### config.mk
export PLATFORM = ihp-sg13g2
export DESIGN_NAME = fl_test_utils_flat
export DESIGN_NICKNAME = d
export VERILOG_FILES = /design/src/rtl/fl_test_utils_pkg.sv /design/src/rtl/fl_test_utils_if.sv /design/src/rtl/fl_sat_counter.sv /design/src/rtl/fl_test_utils.sv /design/src/flat_wrapper.sv
export SDC_FILE = /design/constraint.sdc
export NUM_CORES = 1
export LEC_CHECK = 0
export BUFFER_PORTS_ARGS = -buffer_cell sg13g2_buf_2
export CAP_MARGIN = 20
export CORE_ASPECT_RATIO = 2
export CORE_MARGIN = 20
export CORE_UTILIZATION = 51
export DETAILED_ROUTE_END_ITERATION = 6
export GPL_TIMING_DRIVEN = 1
export PLACE_DENSITY = 0.91
export SKIP_LAST_GASP = 1
export SYNTH_ARGS = -nofsm -noshare
export SYNTH_HDL_FRONTEND = slang
export SYNTH_HIERARCHICAL = 1
export SYNTH_SLANG_ARGS = --single-unit
### constraint.sdc
create_clock -name clk -period 2.3 [get_ports clk]
set_clock_uncertainty 0.15 [all_clocks]
set_input_delay 0.46 -clock clk [delete_from_list [all_inputs] [get_ports clk]]
set_output_delay 0.46 -clock clk [all_outputs]
set_load 0.03 [all_outputs]
### src/rtl/fl_test_utils_pkg.sv
// fl_test_utils_pkg: shared types and default widths for the test-utility monitor.
// Latency: n/a (declarations only).
// Backpressure: n/a.
// Contents: RUN/DONE state enum, status struct, default parameter constants.
package fl_test_utils_pkg;

  localparam int FL_DEFAULT_WIDTH     = 32;
  localparam int FL_DEFAULT_CNT_WIDTH = 16;
  localparam int FL_DEFAULT_TIMEOUT   = 10000;
  localparam int FL_CYCLE_WIDTH       = 32;

  // RUN after reset; DONE is sticky until reset.
  typedef enum logic {
    ST_RUN  = 1'b0,
    ST_DONE = 1'b1
  } state_t;

  // Verdict-relevant status at the default counter width.
  typedef struct packed {
    logic [FL_DEFAULT_CNT_WIDTH-1:0] n_checks;
    logic [FL_DEFAULT_CNT_WIDTH-1:0] n_fails;
    logic                            fail;
    logic                            timeout;
    logic                            done;
  } status_t;

endpackage

### src/rtl/fl_test_utils_if.sv
// fl_test_utils_if: check bus from a stream source/sink into the monitor.
// Latency: n/a (wires only).
// Backpressure: none; every presented check is consumed while the monitor runs.
// Signals: chk_val, chk_dut, chk_ref, chk_mask, test_done.
interface fl_test_utils_if #(
  parameter int p_width = 32
) ();

  logic               chk_val;
  logic [p_width-1:0] chk_dut;
  logic [p_width-1:0] chk_ref;
  logic [p_width-1:0] chk_mask;
  logic               test_done;

  modport master (
    output chk_val,
    output chk_dut,
    output chk_ref,
    output chk_mask,
    output test_done
  );

  modport slave (
    input chk_val,
    input chk_dut,
    input chk_ref,
    input chk_mask,
    input test_done
  );

endinterface

### src/rtl/fl_sat_counter.sv
// fl_sat_counter: up-counter that holds at all-ones instead of wrapping.
// Latency: 1 cycle from en to cnt.
// Backpressure: none.
// Ports: clk, rst (async active-low clear), en (count this cycle), cnt.
module fl_sat_counter #(
  parameter int p_width = 16
) (
  input  logic               clk,
  input  logic               rst,
  input  logic               en,
  output logic [p_width-1:0] cnt
);

  localparam logic [p_width-1:0] ONE = {{(p_width-1){1'b0}}, 1'b1};

  always_ff @(posedge clk or negedge rst) begin
    if (!rst) begin
      cnt <= '0;
    end else if (en && (cnt != '1)) begin
      cnt <= cnt + ONE;
    end
  end

endmodule

### src/rtl/fl_test_utils.sv
// fl_test_utils: masked compare monitor with counters, first-mismatch capture and verdict.
// Latency: 1 cycle from a presented check to counters/fail/capture.
// Backpressure: none; checks are accepted every cycle in RUN and ignored in DONE.
// Ports: clk, rst (async active-low), chk (check bus slave), n_checks, n_fails, fail,
//        first_fail_idx/dut/ref, cycles, timeout, done, pass.
// Option: define FL_TEST_UTILS_TIMEOUT_EN to enable the p_timeout cycle watchdog.
module fl_test_utils
  import fl_test_utils_pkg::*;
#(
  parameter int p_width     = FL_DEFAULT_WIDTH,
  parameter int p_cnt_width = FL_DEFAULT_CNT_WIDTH,
  parameter int p_timeout   = FL_DEFAULT_TIMEOUT
) (
  input  logic                      clk,
  input  logic                      rst,
  fl_test_utils_if.slave            chk,
  output logic [p_cnt_width-1:0]    n_checks,
  output logic [p_cnt_width-1:0]    n_fails,
  output logic                      fail,
  output logic [p_cnt_width-1:0]    first_fail_idx,
  output logic [p_width-1:0]        first_fail_dut,
  output logic [p_width-1:0]        first_fail_ref,
  output logic [FL_CYCLE_WIDTH-1:0] cycles,
  output logic                      timeout,
  output logic                      done,
  output logic                      pass
);

  state_t state;
  state_t state_nxt;
  logic   running;
  logic   mismatch;
  logic   accept;
  logic   bad_check;
  logic   timeout_hit;

  assign running   = (state == ST_RUN);
  // Masked-off bits never contribute, so an all-zero mask always matches.
  assign mismatch  = |((chk.chk_dut ^ chk.chk_ref) & chk.chk_mask);
  assign accept    = chk.chk_val & running;
  assign bad_check = accept & mismatch;

`ifdef FL_TEST_UTILS_TIMEOUT_EN
  // Fire on the edge at which cycles becomes p_timeout, so cycles freezes at p_timeout.
  localparam logic [FL_CYCLE_WIDTH-1:0] TO_LAST = FL_CYCLE_WIDTH'(p_timeout - 1);
  assign timeout_hit = running && (cycles == TO_LAST);
`else
  localparam int unused_p_timeout = p_timeout;
  assign timeout_hit = 1'b0;
`endif

  // ---------------- FSM: state register ----------------
  always_ff @(posedge clk or negedge rst) begin
    if (!rst) begin
      state <= ST_RUN;
    end else begin
      state <= state_nxt;
    end
  end

  // ---------------- FSM: next state ----------------
  always_comb begin
    state_nxt = state;
    case (state)
      ST_RUN:  if (chk.test_done || timeout_hit) state_nxt = ST_DONE;
      ST_DONE: state_nxt = ST_DONE;
      default: state_nxt = ST_DONE;
    endcase
  end

  // ---------------- FSM: outputs ----------------
  always_comb begin
    done = (state == ST_DONE);
    pass = done & ~fail;
  end

  // ---------------- counters ----------------
  fl_sat_counter #(.p_width(p_cnt_width)) u_n_checks (
    .clk (clk),
    .rst (rst),
    .en  (accept),
    .cnt (n_checks)
  );

  fl_sat_counter #(.p_width(p_cnt_width)) u_n_fails (
    .clk (clk),
    .rst (rst),
    .en  (bad_check),
    .cnt (n_fails)
  );

  fl_sat_counter #(.p_width(FL_CYCLE_WIDTH)) u_cycles (
    .clk (clk),
    .rst (rst),
    .en  (running),
    .cnt (cycles)
  );

  // ---------------- sticky flags ----------------
  always_ff @(posedge clk or negedge rst) begin
    if (!rst) begin
      fail    <= 1'b0;
      timeout <= 1'b0;
    end else begin
      if (bad_check || timeout_hit) fail <= 1'b1;
      if (timeout_hit) timeout <= 1'b1;
    end
  end

  // ---------------- first-mismatch capture ----------------
  // fail is still clear on the first mismatching edge; a prior timeout would
  // have moved to DONE, so !fail uniquely marks "no mismatch captured yet".
  always_ff @(posedge clk or negedge rst) begin
    if (!rst) begin
      first_fail_idx <= '0;
      first_fail_dut <= '0;
      first_fail_ref <= '0;
    end else if (bad_check && !fail) begin
      first_fail_idx <= n_checks;
      first_fail_dut <= chk.chk_dut;
      first_fail_ref <= chk.chk_ref;
    end
  end

endmodule

### src/flat_wrapper.sv
// flat-port wrapper written by rule: the top's interface ports become plain ports
module fl_test_utils_flat import fl_test_utils_pkg::*;
#(
  parameter int p_width     = FL_DEFAULT_WIDTH,
  parameter int p_cnt_width = FL_DEFAULT_CNT_WIDTH,
  parameter int p_timeout   = FL_DEFAULT_TIMEOUT
)
  (clk, rst, n_checks, n_fails, fail, first_fail_idx, first_fail_dut, first_fail_ref, cycles, timeout, done, pass, chk_chk_val, chk_chk_dut, chk_chk_ref, chk_chk_mask, chk_test_done);
  fl_test_utils_if #(.p_width(p_width)) chk_i ();
  input  logic clk;
  input  logic rst;
  output logic [p_cnt_width-1:0] n_checks;
  output logic [p_cnt_width-1:0] n_fails;
  output logic fail;
  output logic [p_cnt_width-1:0] first_fail_idx;
  output logic [p_width-1:0] first_fail_dut;
  output logic [p_width-1:0] first_fail_ref;
  output logic [FL_CYCLE_WIDTH-1:0] cycles;
  output logic timeout;
  output logic done;
  output logic pass;
  input wire logic [$bits(chk_i.chk_val)-1:0] chk_chk_val;
  input wire logic [$bits(chk_i.chk_dut)-1:0] chk_chk_dut;
  input wire logic [$bits(chk_i.chk_ref)-1:0] chk_chk_ref;
  input wire logic [$bits(chk_i.chk_mask)-1:0] chk_chk_mask;
  input wire logic [$bits(chk_i.test_done)-1:0] chk_test_done;
  assign chk_i.chk_val = chk_chk_val;
  assign chk_i.chk_dut = chk_chk_dut;
  assign chk_i.chk_ref = chk_chk_ref;
  assign chk_i.chk_mask = chk_chk_mask;
  assign chk_i.test_done = chk_test_done;
  fl_test_utils #(.p_width(p_width), .p_cnt_width(p_cnt_width), .p_timeout(p_timeout)) u_core (.clk(clk), .rst(rst), .chk(chk_i), .n_checks(n_checks), .n_fails(n_fails), .fail(fail), .first_fail_idx(first_fail_idx), .first_fail_dut(first_fail_dut), .first_fail_ref(first_fail_ref), .cycles(cycles), .timeout(timeout), .done(done), .pass(pass));
endmodule
==> results.md, run 1 <==
Layout:
- The layout filler cell count is 953.
- The antenna diode instance count is 0.
- The share of final-layout standard cells stronger than drive strength 1 is 37.34%.
- Relative to the synthesized area, the layout overhead comes to 30.76%.
- The number of nets in the layout is 945.
- With fillers left out, the area of the finished cells amounts to 0.01582 mm².

Critical path:
- The startpoint of the most critical register-to-register path is u_core/done$_DFF_PN0_.
- The required time of the critical path is 2390 ps.
- For this run, the slowest stage of the critical path takes 260 ps.
- The critical path crosses 8 cells after its start point.
- The kind of cell with the highest combined delay along the critical path is simple AND/OR/NAND/NOR gates.
- Walking the worst path, the cells encountered are buf_2, xor2_1, a22oi_1, nand4_1, nor4_2, nor3_2, buf_1, mux2_1.
- The endpoint arrival time on the critical path is 1890 ps.
- The slowest stage of the critical path belongs to the cell nor4_2.
- Tracing the worst setup path back leads to its startpoint at chk_chk_ref[14].
- Following the worst setup path forward leads to its endpoint at u_core/first_fail_idx[2]$_DFFE_PN0P_.
- The startpoint kind of the worst setup timing path is an input pin.
- The largest fanout on the critical path is 8.
- The worst setup path is captured at a register.
- Measured in cells, the most critical reg-to-reg path has a length of 7.
- The destination of the worst register-to-register timing path is u_core/u_cycles/cnt[30]$_DFFE_PN0P_.
- The kind of critical path is in2reg.
- The register-to-register path setup slack is 520 ps.
- The buffers plus inverters on the worst setup path is 2.

STA:
- The share of the cycle needed by the critical path after routing is 78.23%.
- The pin slew with the least headroom to its limit is 459.1 ps.
- The number of max-fanout violations in the final report came to 1.
- Setup repair after global routing left no endpoint under its margin.
- The final hold violation count is 0.
- The worst path needs 1799 ps of the cycle, external delays included.
- The fmax is 0.5558 GHz.
- Summed over all failing endpoints, the final setup total negative slack is 0 ps.
- The relative slew slack is 81.69%.
- The total count of max-transition violations in the final report was 0.
- Setup violations remaining at the end of the flow were counted as 0.

Placement:
- The cell area reported after detailed placement is 0.01424 mm².
- The count of buffers from port buffering is 246.
- The detailed-placement wirelength estimate is 22770 µm.
- The congestion estimate from routability-driven global placement came to 0.5993.

GRT:
- The maximum number of pins on one net before global-route repair is 17.
- The first global-routing pass estimated 42980 µm of wire.
- Global routing consumed, over all layers together, 10.44% of the routing resources.
- The aggregate global routing overflow is 0.
- The via count of the first global-routing pass is 5391.
- The number of antenna violations at the first check in global routing is 0.

Detailed routing:
- The first TritonRoute pass finished after 4 iterations.
- Wires add up to 29600 µm.
- The DRC violations left is 0.
- The average routed wire per standard cell is 34.54 µm.
- The count of nets left with antenna violations once routing finished came out at 0.
- The number of vias after detailed routing is 5289.
- The initial detailed-routing violation count is 348.
- In the routed layout, each cell is associated on average with a via count of 6.172.

Yosys:
- The post-synthesis cell count is 520.
- Synthesis instantiated 32 different standard cells from the library.
- The mean area per synthesized cell is 23.27 µm².
- The cell area after synthesis is 0.01210 mm².
- Of the synthesized area, sequential elements account for 59.12%.
- The synthesized flop and latch total is 146.
- Counting every net in the synthesized netlist gives 620.
- For this run, the leading register cell type out of synthesis is dfrbpq_1.
- The number of warnings printed during yosys synthesis is 7.

Die:
- In this run the vertical extent of the chip is 257.8 µm.
- In this run the standard cell core region covers 0.02296 mm².
- For this design the top-level I/O count stands at 248.
- The die area is 0.03839 mm².
- The die is 148.9 µm wide.
- For this floorplan the total number of well-tap instances is 0.
- The initial utilization of the core area, before any placement, comes to 52.69%.
- The number of rows in the core area is 56.

Clock tree:
- Gates resized during post-CTS repair numbered 0.
- Clock latency on the worst-skew pair, taken at its later pin, is 370 ps.
- Clock-pin slew was measured on the worst setup and hold paths at 20 ps.
- The clock passes through at most 3 buffers.
- The TritonCTS clock tree is built.
- The buffers inserted during post-CTS setup optimization is 0.
- The total number of H-tree levels is 5.
- Clock tree synthesis found a total of 146 sinks.
- The post-cts hold buffer count is 0.
- CTS placed an instance of buf_8 at the clock tree root.
- Counting the buffers created by CTS gives 49.

Pwr:
- For this design the static power due to leakage is 588.5 nW.
- In this run the power density over the cells is 441.9 mW/mm².
- IR analysis of the VDD net gives a maximum drop of 8087 µV.

Status:
- The final reports fail on fanout limit.
- The flow ran to the end, but the final reports show violations.

Job:
- Max-cap violations in this run came to 0.

Worst hold path:
- The worst hold-check path type is in2reg.
state kept, by name, indices dropped and copies added (netlist names):
| register | count |
|---|---|
| u_core/first_fail_dut | 32 |
| u_core/fail | 1 |
| u_core/first_fail_idx | 16 |
| u_core/u_cycles/cnt | 32 |
| u_core/u_n_checks/cnt | 16 |
| u_core/first_fail_ref | 32 |
| u_core/done | 1 |
| u_core/u_n_fails/cnt | 16 |
metrics by stage:
stage / setup slack [ps] / hold slack, ps / power, mW / utilization [%] / cells
4_1_cts: 455.6 / 91.01 / 7.013 / 68.89 / 857
3_3_place_gp: 72.73 / 136.1 / 4.020 / 62.01 / 794
5_1_grt: 382.3 / 86.74 / 7.173 / 68.89 / 857
3_5_place_dp: 78.29 / 144.5 / 4.032 / 62.01 / 794
2_1_floorplan: 535.9 / 211.2 / 3.796 / - / 520
6_report: 500.8 / 127.1 / 6.991 / 68.89 / 857
metal layers:
metal	wire length, µm	vias up	track usage (%)	part of all wire [%]
Metal5	0	-	0	0
Metal1	-	2636	-	-
Metal4	983	0	0.1918	3.3
Metal3	12840	141	15.48	43
Metal2	15770	2512	27.45	53
Yosys cell counts (12+ instances only):
cell,instances,area [µm²]
a22oi_1,19,206.1
nor2_1,33,239.5
nand2_1,24,174.2
dfrbpq_1,146,7152
inv_1,12,65.32
xor2_1,43,624.2
mux2_1,91,1651
nand4_1,20,217.7
and2_1,13,117.9
a21oi_1,26,235.9
nand3_1,15,136.1
where the power goes:
part,internal [mW],total [mW],switching (mW)
clock,2.08,2.98,0.906
combinational,0.171,0.410,0.239
sequential,3.55,3.60,0.0436
worst min path at each step:
stage | from | end | slack [ps] | cells after the start
after global routing | chk_test_done | u_core/done$_DFF_PN0_ | 90 | 2
after global placement | u_core/u_cycles/cnt[22]$_DFFE_PN0P_ | u_core/u_cycles/cnt[22]$_DFFE_PN0P_ | 140 | 2
final | chk_test_done | u_core/done$_DFF_PN0_ | 130 | 2
after detailed placement | u_core/u_cycles/cnt[22]$_DFFE_PN0P_ | u_core/u_cycles/cnt[22]$_DFFE_PN0P_ | 140 | 2
after floorplan | u_core/u_n_fails/cnt[6]$_DFFE_PN0P_ | u_core/u_n_fails/cnt[6]$_DFFE_PN0P_ | 210 | 2
after CTS | chk_test_done | u_core/done$_DFF_PN0_ | 90 | 2
logic make-up after synthesis:
logic type / Yosys count / synth area share (%)
AND/OR/NAND/NOR: 154 / 12.39
flip-flops: 146 / 59.12
multiplexers: 91 / 13.65
XOR/XNOR: 53 / 6.359
AO/OA/AOI/OAI: 50 / 4.088
buffers and inverters: 25 / 4.334
other: 1 / 0.05999
cell type report:
cell class	instances	area, µm²	area share [%]
Timing Repair Buffer	287	2600	16.44
Tie cell	1	7.258	0.04588
Sequential cell	146	7152	45.21
Clock buffer	49	1504	9.508
Clock inverter	14	76.20	0.4817
Multi-Input combinational cell	348	4414	27.90
Inverter	12	65.32	0.4129
cell usage in the layout (no fill, tap or decap), drive strengths merged, types with 5 or more instances in the layout:
cell,instances
a21oi,26
a22oi,19
and2,15
and3,5
and4,14
buf,336
dfrbpq,146
inv,26
mux2,91
nand2,24
nand3,15
nand4,20
nor2,33
nor3,7
nor4,6
or2,5
xnor2,10
xor2,43
Power figures use the tool's default switching activity.
==> inputs of run 2 (changes only) <==
--- a/config.mk
+++ b/config.mk
@@ -5,14 +5,15 @@
 export SDC_FILE = /design/constraint.sdc
 export NUM_CORES = 1
 export LEC_CHECK = 0
+export ABC_AREA = 1
 export BUFFER_PORTS_ARGS = -buffer_cell sg13g2_buf_2
 export CAP_MARGIN = 20
 export CORE_ASPECT_RATIO = 2
 export CORE_MARGIN = 20
-export CORE_UTILIZATION = 51
+export CORE_UTILIZATION = 54
 export DETAILED_ROUTE_END_ITERATION = 6
 export GPL_TIMING_DRIVEN = 1
-export PLACE_DENSITY = 0.91
+export PLACE_DENSITY = 0.92
 export SKIP_LAST_GASP = 1
 export SYNTH_ARGS = -nofsm -noshare
 export SYNTH_HDL_FRONTEND = slang
==> constraint.sdc (replaced) <==
create_clock -name clk -period 1.7 [get_ports clk]
set_clock_uncertainty 0.15 [all_clocks]
set_input_delay 0.34 -clock clk [delete_from_list [all_inputs] [get_ports clk]]
set_output_delay 0.34 -clock clk [all_outputs]
set_load 0.03 [all_outputs]
==> run 2 against run 1 <==
Net effect: largest cell class unchanged; first-iteration DRC count rose to 3.1 times the previous value; global-route usage rose by 4.8 points; highest routed layer is now Metal5; the run ends with fanout limit, setup timing unresolved; via count grew 88%.
==> results.md, run 2 <==
Status:
- The flow ran to the end, but the final reports show violations.
- The final reports fail on fanout limit, setup timing.

STA:
- The total count of max-transition violations in the final report came to 0 (unchanged).
- The pin slew with the least headroom to its limit is 282.0 ps (-177.1 ps).
- Setup repair after global routing could not meet its margin everywhere.
- The final hold violation count came to 0 (unchanged).
- The worst path setup slack after routing is -472.7 ps (-973.5 ps).
- The fmax is 0.4603 GHz.
- The worst-case hold slack came to 14.99 ps (-112.1 ps).
- The final critical path takes up 127.8% of the cycle.
- The relative slew slack is 88.75% (+7.1 points).
- The final-report setup violation count was 64 (+64).
- The smallest clock period supported by the final layout is computed as 2173 ps.
- The number of max-fanout violations in the final report is 1 (unchanged).

Yosys:
- The synthesized net count is 1017 (+64%).
- The synthesized design spends more area on one cell type than any other, namely dfrbpq_1.
- Yosys attributes the largest share of cell area to dfrbpq_1 49%, nand2_2 13%, nand2_1 7.6%.
- In the synthesized netlist the dominant register cell turns out to be dfrbpq_1.
- The cell area after synthesis is 0.01471 mm² (+22%).
- The sequential element share of the synthesized area is 48.61% (-11 points).
- The mean area per synthesized cell is 16.05 µm² (-31%).
- Counting instances in the post-synthesis netlist gives the leading cell types as 178 x nand2_2, 155 x nand2_1, 146 x dfrbpq_1.
- The top-area cell type share of the netlist area is 48.61% (-11 points).
- The synthesized flop and latch total came to 146 (unchanged).
- The post-synthesis cell count is 917 (+76%).
- The number of warnings printed during yosys synthesis is 7 (unchanged).
- The count of unique library cells instantiated by Yosys is 27 (-16%).
- Yosys instantiated no cell more often than nand2_2.

Clock tree:
- The clock transition time at the flip-flop clock pins of the worst setup and hold paths is 30 ps (about the same).
- The number of buffers on the longest clock path is 3 (unchanged).
- The total clock sinks is 146 (unchanged).
- TritonCTS built the clock tree.
- The buffer cell driving the clock tree root is buf_8.
- The number of clock buffers inserted by TritonCTS was 49 (unchanged).
- The total number of H-tree levels is 5 (unchanged).
- The clock latency on the worst-skew pair is 380 ps (about the same).

Critical path:
- The register-to-register path setup slack was -470 ps (-990 ps).
- The endpoint arrival time on the critical path is 2280 ps (+390 ps).
- The critical path goes through nand2_2, nor3_2, nand4_1, buf_2, nor3_2, nand3_1, buf_1, nor3_2, nand3_1, nor3_2, nand4_1, buf_4, buf_2, buf_8, nand2_2, nor2b_2.
- The largest fanout on the critical path is 7 (-1).
- The cell that appears most often on the critical path is nor3_2.
- The worst register-to-register path begins at u_core/u_cycles/cnt[0]$_DFFE_PN0P_.
- The required time of the critical path is 1800 ps (-590 ps).
- The kind of critical path is reg2reg.
- The count of cells along the worst register-to-register path is 16 (+9).
- The delay of the slowest critical-path stage came to 200 ps (-60 ps).
- The worst register-to-register path ends at u_core/u_cycles/cnt[20]$_DFFE_PN0P_.
- STA classifies the critical path endpoint as a register.
- The startpoint kind of the worst setup timing path is a register.
- On the critical path, the stage with the largest delay is an instance of dfrbpq_2.

Die:
- The die area was 0.04286 mm² (+12%).
- The number of well taps is 0 (unchanged).
- The floorplan core area came to 0.02678 mm² (+17%).
- The width of the chip was 156.7 µm (+5.2%).
- The starting density of the core was 54.94% (+2.3 points).
- The number of top-level design ports is 248 (unchanged).
- The vertical extent of the die came to 273.5 µm (+6.1%).
- The number of rows in the core area is 61 (+8.9%).

Pwr:
- The share of power burned in the clock network came to 45.7% (+3.0 points).
- The portion of total power attributed to sequential cells is 50.8% (-0.6 points).
- The maximum resistive drop on vdd is 6208 µV (-23%).
- The overall power consumption is 9.138 mW (+31%).
- The power density normalized to cell area was 439.1 mW/mm² (-0.62%).
- The proportion of power drawn by combinational gates is 3.5% (-2.4 points).
- The switching power share of the total was 16.93% (-0.073 points).
- The total leakage power came to 596.6 nW (+1.4%).
- The net switching component of the power is 1.547 mW (+30%).
- The internal power consumption came to 7.591 mW (+31%).

Layout:
- In the layout the commonest cells are 268 x buf_2, 229 x nand2_2, 216 x buf_1, 134 x dfrbpq_1, 104 x nand2_1.
- The footprint of the multi-input gates is 0.006728 mm² (+52%).
- Leaving out fill and tap cells, the most frequent cell in the layout is buf_2.
- The share of final-layout standard cells stronger than drive strength 1 is 42.91% (+5.6 points).
- The antenna diode instance count was 0 (unchanged).
- The layout filler cell count was 888 (-6.8%).
- Compared with the post-synthesis result, the final layout area differs by 41.42%.
- The register area was 0.007174 mm² (+0.30%).
- The largest registers in the layout are u_core/first_fail_dut: 32 flops, u_core/first_fail_ref: 32 flops, u_core/u_cycles/cnt: 32 flops.
- The number of nets in the layout came to 1546 (+64%).

Detailed routing:
- The initial detailed-routing violation count is 1072 (+210%).
- The post-route Metal2 wirelength is 24150 µm (+53%).
- The DRC violations left is 0 (unchanged).
- The average routed wire per standard cell came to 36.18 µm (+4.8%).
- The number of vias after detailed routing came to 9948 (+88%).
- The remaining antenna violation count after routing came to 0 (unchanged).
- The length of routed Metal3 wiring was 20100 µm (+57%).
- The routed length on Metal4 is 8493 µm (+760%).
- The number of iterations in the first detailed-routing pass came to 5 (+1).
- The total wirelength of the detailed-routed design came to 52790 µm (+78%).
- The via density per instance is 6.818 (+10%).

GRT:
- The number of antenna violations at the first check in global routing is 0 (unchanged).
- The via count of the first global-routing pass is 8924 (+66%).
- The maximum number of pins on one net before global-route repair is 17 (unchanged).
- The total routing resource utilization after global routing is 15.21% (+4.8 points).
- The global-route wire length before repair is 70260 µm (+63%).
- The aggregate global routing overflow is 0 (unchanged).

Job:
- The number of maximum-capacitance constraint violations is 0 (unchanged).

Worst hold path:
- The worst hold path depth came to 3 (+1).
- The path with the worst hold slack has its endpoint at u_core/first_fail_ref[18]$_DFFE_PN0P_.
- The worst hold path belongs to the class in2reg.
- The worst hold path begins at chk_chk_ref[18].

Placement:
- The count of buffers from port buffering is 246 (unchanged).
- The detailed-placement wirelength estimate is 32710 µm (+44%).
- The final weighted congestion of routability-driven global placement was 0.6073 (+1.3%).
## run 2: changes by cell type in the layout (fill, tap and decap cells not counted), sizes merged, moves of 10 or more
cell,before,now
xor2,43,25
nor2b,3,23
mux2,91,0
inv,26,72
nand3,15,70
and2,15,5
nor3,7,18
nand4,20,84
and4,14,0
nand2,24,333
a22oi,19,0
xnor2,10,20
buf,336,574
## run 2: cell families after synthesis
logic type	Yosys count	synth area share (%)
flip-flops	146	48.61
AND/OR/NAND/NOR	586	37.66
XOR/XNOR	45	4.439
other	1	0.04932
AO/OA/AOI/OAI	31	1.911
buffers and inverters	108	7.337
## run 2: how the worst max path moves through the flow
stage                                        start                                   to  slack (ps)
2_1_floorplan   u_core/u_cycles/cnt[1]$_DFFE_PN0P_   u_core/u_cycles/cnt[0]$_DFFE_PN0P_        -420
3_3_place_gp    u_core/u_cycles/cnt[1]$_DFFE_PN0P_   u_core/u_cycles/cnt[0]$_DFFE_PN0P_        -200
3_5_place_dp   u_core/u_cycles/cnt[13]$_DFFE_PN0P_   u_core/u_cycles/cnt[5]$_DFFE_PN0P_        -290
4_1_cts         u_core/u_cycles/cnt[1]$_DFFE_PN0P_   u_core/u_cycles/cnt[7]$_DFFE_PN0P_        -270
5_1_grt         u_core/u_cycles/cnt[0]$_DFFE_PN0P_   u_core/u_cycles/cnt[0]$_DFFE_PN0P_        -570
6_report        u_core/u_cycles/cnt[0]$_DFFE_PN0P_  u_core/u_cycles/cnt[20]$_DFFE_PN0P_        -470
## run 2: power groups by stage
| stage | clock network [mW] | registers [mW] | logic (mW) |
|---|---|---|---|
| after floorplan | 0 | 4.68 | 0.0649 |
| after global placement | 0 | 4.68 | 0.272 |
| after detailed placement | 0 | 4.68 | 0.282 |
| after CTS | 4.11 | 4.64 | 0.298 |
| after global routing | 4.33 | 4.64 | 0.337 |
| final | 4.18 | 4.64 | 0.317 |
## run 2: what timing repair did
item / 4_1_cts / 5_1_grt
setup buffers: 66 / 17
hold buffers: 3 / 1
hold endpoints to repair: 3 / 1
resized for setup: 26 / 62
setup endpoints to repair: 63 / 98
pin swaps: 19 / 21
## run 2: final cells by class
| type | count | area share (%) |
|---|---|---|
| clock inverter | 14 | 0.3662 |
| inverter | 58 | 1.552 |
| multi-input combinational | 662 | 32.33 |
| tie | 1 | 0.03488 |
| clock buffer | 50 | 7.263 |
| sequential | 146 | 34.48 |
| timing repair buffer | 528 | 23.98 |
## run 2: metrics by stage
step	instance area (µm²)	util, %	instances	worst slack (ps)	setup TNS [ps]
after detailed placement	18330	68.44	1332	-290.7	-20400
after floorplan	14740	-	917	-416.5	-18570
after CTS	20430	76.29	1447	-265.2	-7133
after global routing	20810	77.69	1459	-572.0	-21690
final	20810	77.69	1459	-472.7	-16490
after global placement	18330	68.44	1332	-203.9	-12380
## run 2: worst max-delay path: cells and delay by family, from the launching register on
family	cells	cell delay (ps)
and+or+nand+nor	11	1170
buffers and inverters	5	540
DFF	1	200
## run 2: layer usage
layer,track usage (%),up-vias,part of all wire [%]
Metal1,-,4195,-
Metal2,39.96,4666,46
Metal3,20.15,1076,38
Metal4,3.375,11,16
Metal5,0,-,0.085
==> inputs of run 3 (changes only) <==
--- a/config.mk
+++ b/config.mk
@@ -8,9 +8,11 @@
 export ABC_AREA = 1
 export BUFFER_PORTS_ARGS = -buffer_cell sg13g2_buf_2
 export CAP_MARGIN = 20
+export CELL_PAD_IN_SITES_DETAIL_PLACEMENT = 0
+export CELL_PAD_IN_SITES_GLOBAL_PLACEMENT = 1
 export CORE_ASPECT_RATIO = 2
 export CORE_MARGIN = 20
-export CORE_UTILIZATION = 54
+export CORE_UTILIZATION = 42
 export DETAILED_ROUTE_END_ITERATION = 6
 export GPL_TIMING_DRIVEN = 1
 export PLACE_DENSITY = 0.92
==> run 3 against run 2 <==
Net effect: the flow still finishes with violations (fanout limit, setup timing); power decreased by 1.1%; final cell count rose by 0.55%; die area is 23% higher; sequential power is essentially flat; combinational power is 3% lower; core utilization shrank 17 points; register-to-register slack improved by 160 ps; critical path type unchanged; critical endpoint is now u_core/u_cycles/cnt[0]$_DFFE_PN0P_; largest power group unchanged.
==> results.md, run 3 (synthesis gave the netlist of run 2 again) <==
Pwr:
- The overall power consumption is 9.036 mW (-1.1%).
- The maximum resistive drop on vdd is 14440 µV (+130%).
- The power density normalized to cell area is 435.2 mW/mm² (-0.89%).
- The total leakage power is 1013 nW (+70%).

STA:
- The pin slew with the least headroom to its limit is 256.7 ps (-25.27 ps).
- The share of the cycle needed by the critical path after routing is 118.2% (-9.6 points).
- The total count of max-transition violations in the final report is 0 (unchanged).
- The number of max-fanout violations in the final report is 1 (unchanged).
- The worst path setup slack after routing is -308.8 ps (+163.9 ps).
- Setup repair after global routing could not meet its margin everywhere.
- The worst-case hold slack is 29.12 ps (+14.13 ps).
- The final-report setup violation count came to 44 (-31%).
- The minimum clock period is 2009 ps (-163.9 ps).
- The fmax came to 0.4978 GHz (+8.2%).
- The final hold violation count is 0 (unchanged).
- The relative slew slack is 89.76% (+1.0 points).

Layout:
- The layout-stage area growth over the synthesis result is 41.10%.
- The non-filler instance count after layout was 1467 (+0.55%).
- In the final layout, the registers with the most flip-flops are u_core/first_fail_dut: 32 flops, u_core/first_fail_ref: 32 flops, u_core/u_cycles/cnt: 32 flops.
- The top cell types in the final layout, fill and taps aside, are 267 x buf_2, 214 x buf_1, 209 x nand2_2, 134 x dfrbpq_1, 124 x nand2_1.
- The antenna diode instance count is 0 (unchanged).
- The number of nets in the layout came to 1554 (+0.52%).
- The library cell used most frequently in the layout, excluding fill and tap cells, is buf_2.
- The layout filler cell count came to 1806 (+100%).
- The share of final-layout standard cells stronger than drive strength 1 was 41.04% (-1.9 points).

GRT:
- The maximum number of pins on one net before global-route repair came to 17 (unchanged).
- The aggregate global routing overflow is 0 (unchanged).
- The number of antenna violations at the first check in global routing is 0 (unchanged).
- The global-route wire length before repair is 60270 µm (-14%).
- The via count of the first global-routing pass is 8109 (-9.1%).
- The total routing resource utilization after global routing was 10.42% (-4.8 points).

Clock tree:
- TritonCTS built the clock tree.
- The clock latency on the worst-skew pair was 370 ps (about the same).
- The number of clock buffers inserted by TritonCTS is 49 (unchanged).
- The clock transition time at the flip-flop clock pins of the worst setup and hold paths came to 30 ps (about the same).
- The buffer cell driving the clock tree root is buf_8.
- The number of buffers on the longest clock path is 3 (unchanged).
- The total clock sinks is 146 (unchanged).
- The total number of H-tree levels came to 5 (unchanged).

Die:
- The vertical extent of the die was 304.7 µm (+11%).
- The die area was 0.05252 mm² (+23%).
- The number of well taps is 0 (unchanged).
- The starting density of the core is 42.74% (-12 points).
- The floorplan core area is 0.03443 mm² (+29%).
- The number of rows in the core area is 69 (+13%).
- The width of the chip came to 172.4 µm (+10%).
- The number of top-level design ports was 248 (unchanged).

Detailed routing:
- The number of vias after detailed routing was 8323 (-16%).
- The initial detailed-routing violation count is 448 (-58%).
- The via density per instance is 5.673 (-17%).
- The DRC violations left is 0 (unchanged).
- The number of iterations in the first detailed-routing pass is 5 (unchanged).
- The remaining antenna violation count after routing was 0 (unchanged).
- The average routed wire per standard cell is 28.09 µm (-22%).
- The total wirelength of the detailed-routed design came to 41200 µm (-22%).

Placement:
- The count of buffers from port buffering is 246 (unchanged).
- The final weighted congestion of routability-driven global placement was 0.5925 (-2.4%).
- The worst slack at placement was -249.1 ps (+41.60 ps).
- The detailed-placement wirelength estimate came to 32380 µm (-0.99%).
- The number of placed instances with taps included came to 1349 (+1.3%).

Status:
- The flow ran to the end, but the final reports show violations.
- The checks that failed: fanout limit, setup timing.

Critical path:
- Traced cell by cell, the critical path runs through inv_1, nor3_1, nand3_1, nor3_2, nand3_1, nor3_2, nand3_1, nor3_2, nand4_1, buf_4, nand2_2, buf_8, xnor2_1.
- The cell family with the largest share of critical-path delay is simple AND/OR/NAND/NOR gates.
- The standard cell with the maximum stage delay on the critical path is nand3_1.
- The kind of critical path is reg2reg.
- The nature of the critical path endpoint is a register.
- The delay of the slowest critical-path stage is 210 ps (about the same).
- The largest fanout on the critical path is 8 (+1).
- The startpoint kind of the worst setup timing path is a register.
- The endpoint arrival time on the critical path is 2110 ps (-170 ps).
- The required time of the critical path is 1800 ps (about the same).
- The buffers plus inverters on the worst setup path is 3 (-2).

Worst hold path:
- The path class of the tightest hold or removal check is in2reg.

Job:
- The number of maximum-capacitance constraint violations is 0 (unchanged).
run 3: changes by cell type in the layout (fill, tap and decap cells not counted), sizes merged:
cell         delta
dlygate4sd3     +9
buf             -1
run 3: timing repair:
action | 4_1_cts | 5_1_grt
endpoints found under the setup margin | 45 | 65
resized for setup | 30 | 41
pin swaps | 23 | 32
hold endpoints to repair | 8 | 5
hold buffers | 8 | 5
setup buffers | 34 | 12
run 3: layout make-up:
cell class / count / area, µm² / area share [%]
timing repair buffer: 536 / 5049 / 24.32
sequential: 146 / 7174 / 34.55
clock inverter: 14 / 76.20 / 0.3670
clock buffer: 50 / 1511 / 7.280
multi-input combinational: 662 / 6617 / 31.87
inverter: 58 / 326.6 / 1.573
tie: 1 / 7.258 / 0.03496
run 3: power breakdown:
group | internal [mW] | switching (mW) | total (mW)
sequential | 4.64 | 0.00316 | 4.64
clock | 2.82 | 1.27 | 4.09
combinational | 0.147 | 0.161 | 0.308
run 3: path summary, 6_finish.rpt:
check / cells past startpoint / slack [ps] / startpoint / endpoint
max: 13 / -310 / u_core/u_cycles/cnt[8]$_DFFE_PN0P_ / u_core/u_cycles/cnt[0]$_DFFE_PN0P_
min reg2reg: 2 / 130 / u_core/first_fail_ref[5]$_DFFE_PN0P_ / u_core/first_fail_ref[5]$_DFFE_PN0P_
min in group asynchronous: 1 / 80 / rst / u_core/first_fail_dut[20]$_DFFE_PN0P_
min: 3 / 30 / chk_chk_dut[28] / u_core/first_fail_dut[28]$_DFFE_PN0P_
max in group asynchronous: 3 / 830 / rst / u_core/first_fail_dut[23]$_DFFE_PN0P_
max reg2reg: 13 / -310 / u_core/u_cycles/cnt[8]$_DFFE_PN0P_ / u_core/u_cycles/cnt[0]$_DFFE_PN0P_
run 3: metal layers:
metal / GRT usage [%] / vias up / wire length (µm)
Metal5: 0 / - / 5
Metal4: 0.5307 / 2 / 2109
Metal3: 15.05 / 306 / 17080
Metal2: 27.28 / 3800 / 22010
Metal1: - / 4215 / -
run 3: through the flow:
step                utilization, %  cell area (µm²)  setup TNS (ps)
finish                       60.31            20760           -8932
global route                 60.31            20760          -15030
CTS                          59.45            20470           -6305
detailed placement           53.26            18340          -16720
global placement             53.26            18340          -13230
floorplan                        -            14740          -18570
run 3: worst reg2reg max path, stage by stage, from the launching register on:
cell,delay (ps)
dfrbpq_1,180
inv_1,40
nor3_1,120
nand3_1,210
nor3_2,120
nand3_1,130
nor3_2,100
nand3_1,140
nor3_2,110
nand4_1,160
buf_4,150
nand2_2,70
buf_8,110
xnor2_1,80
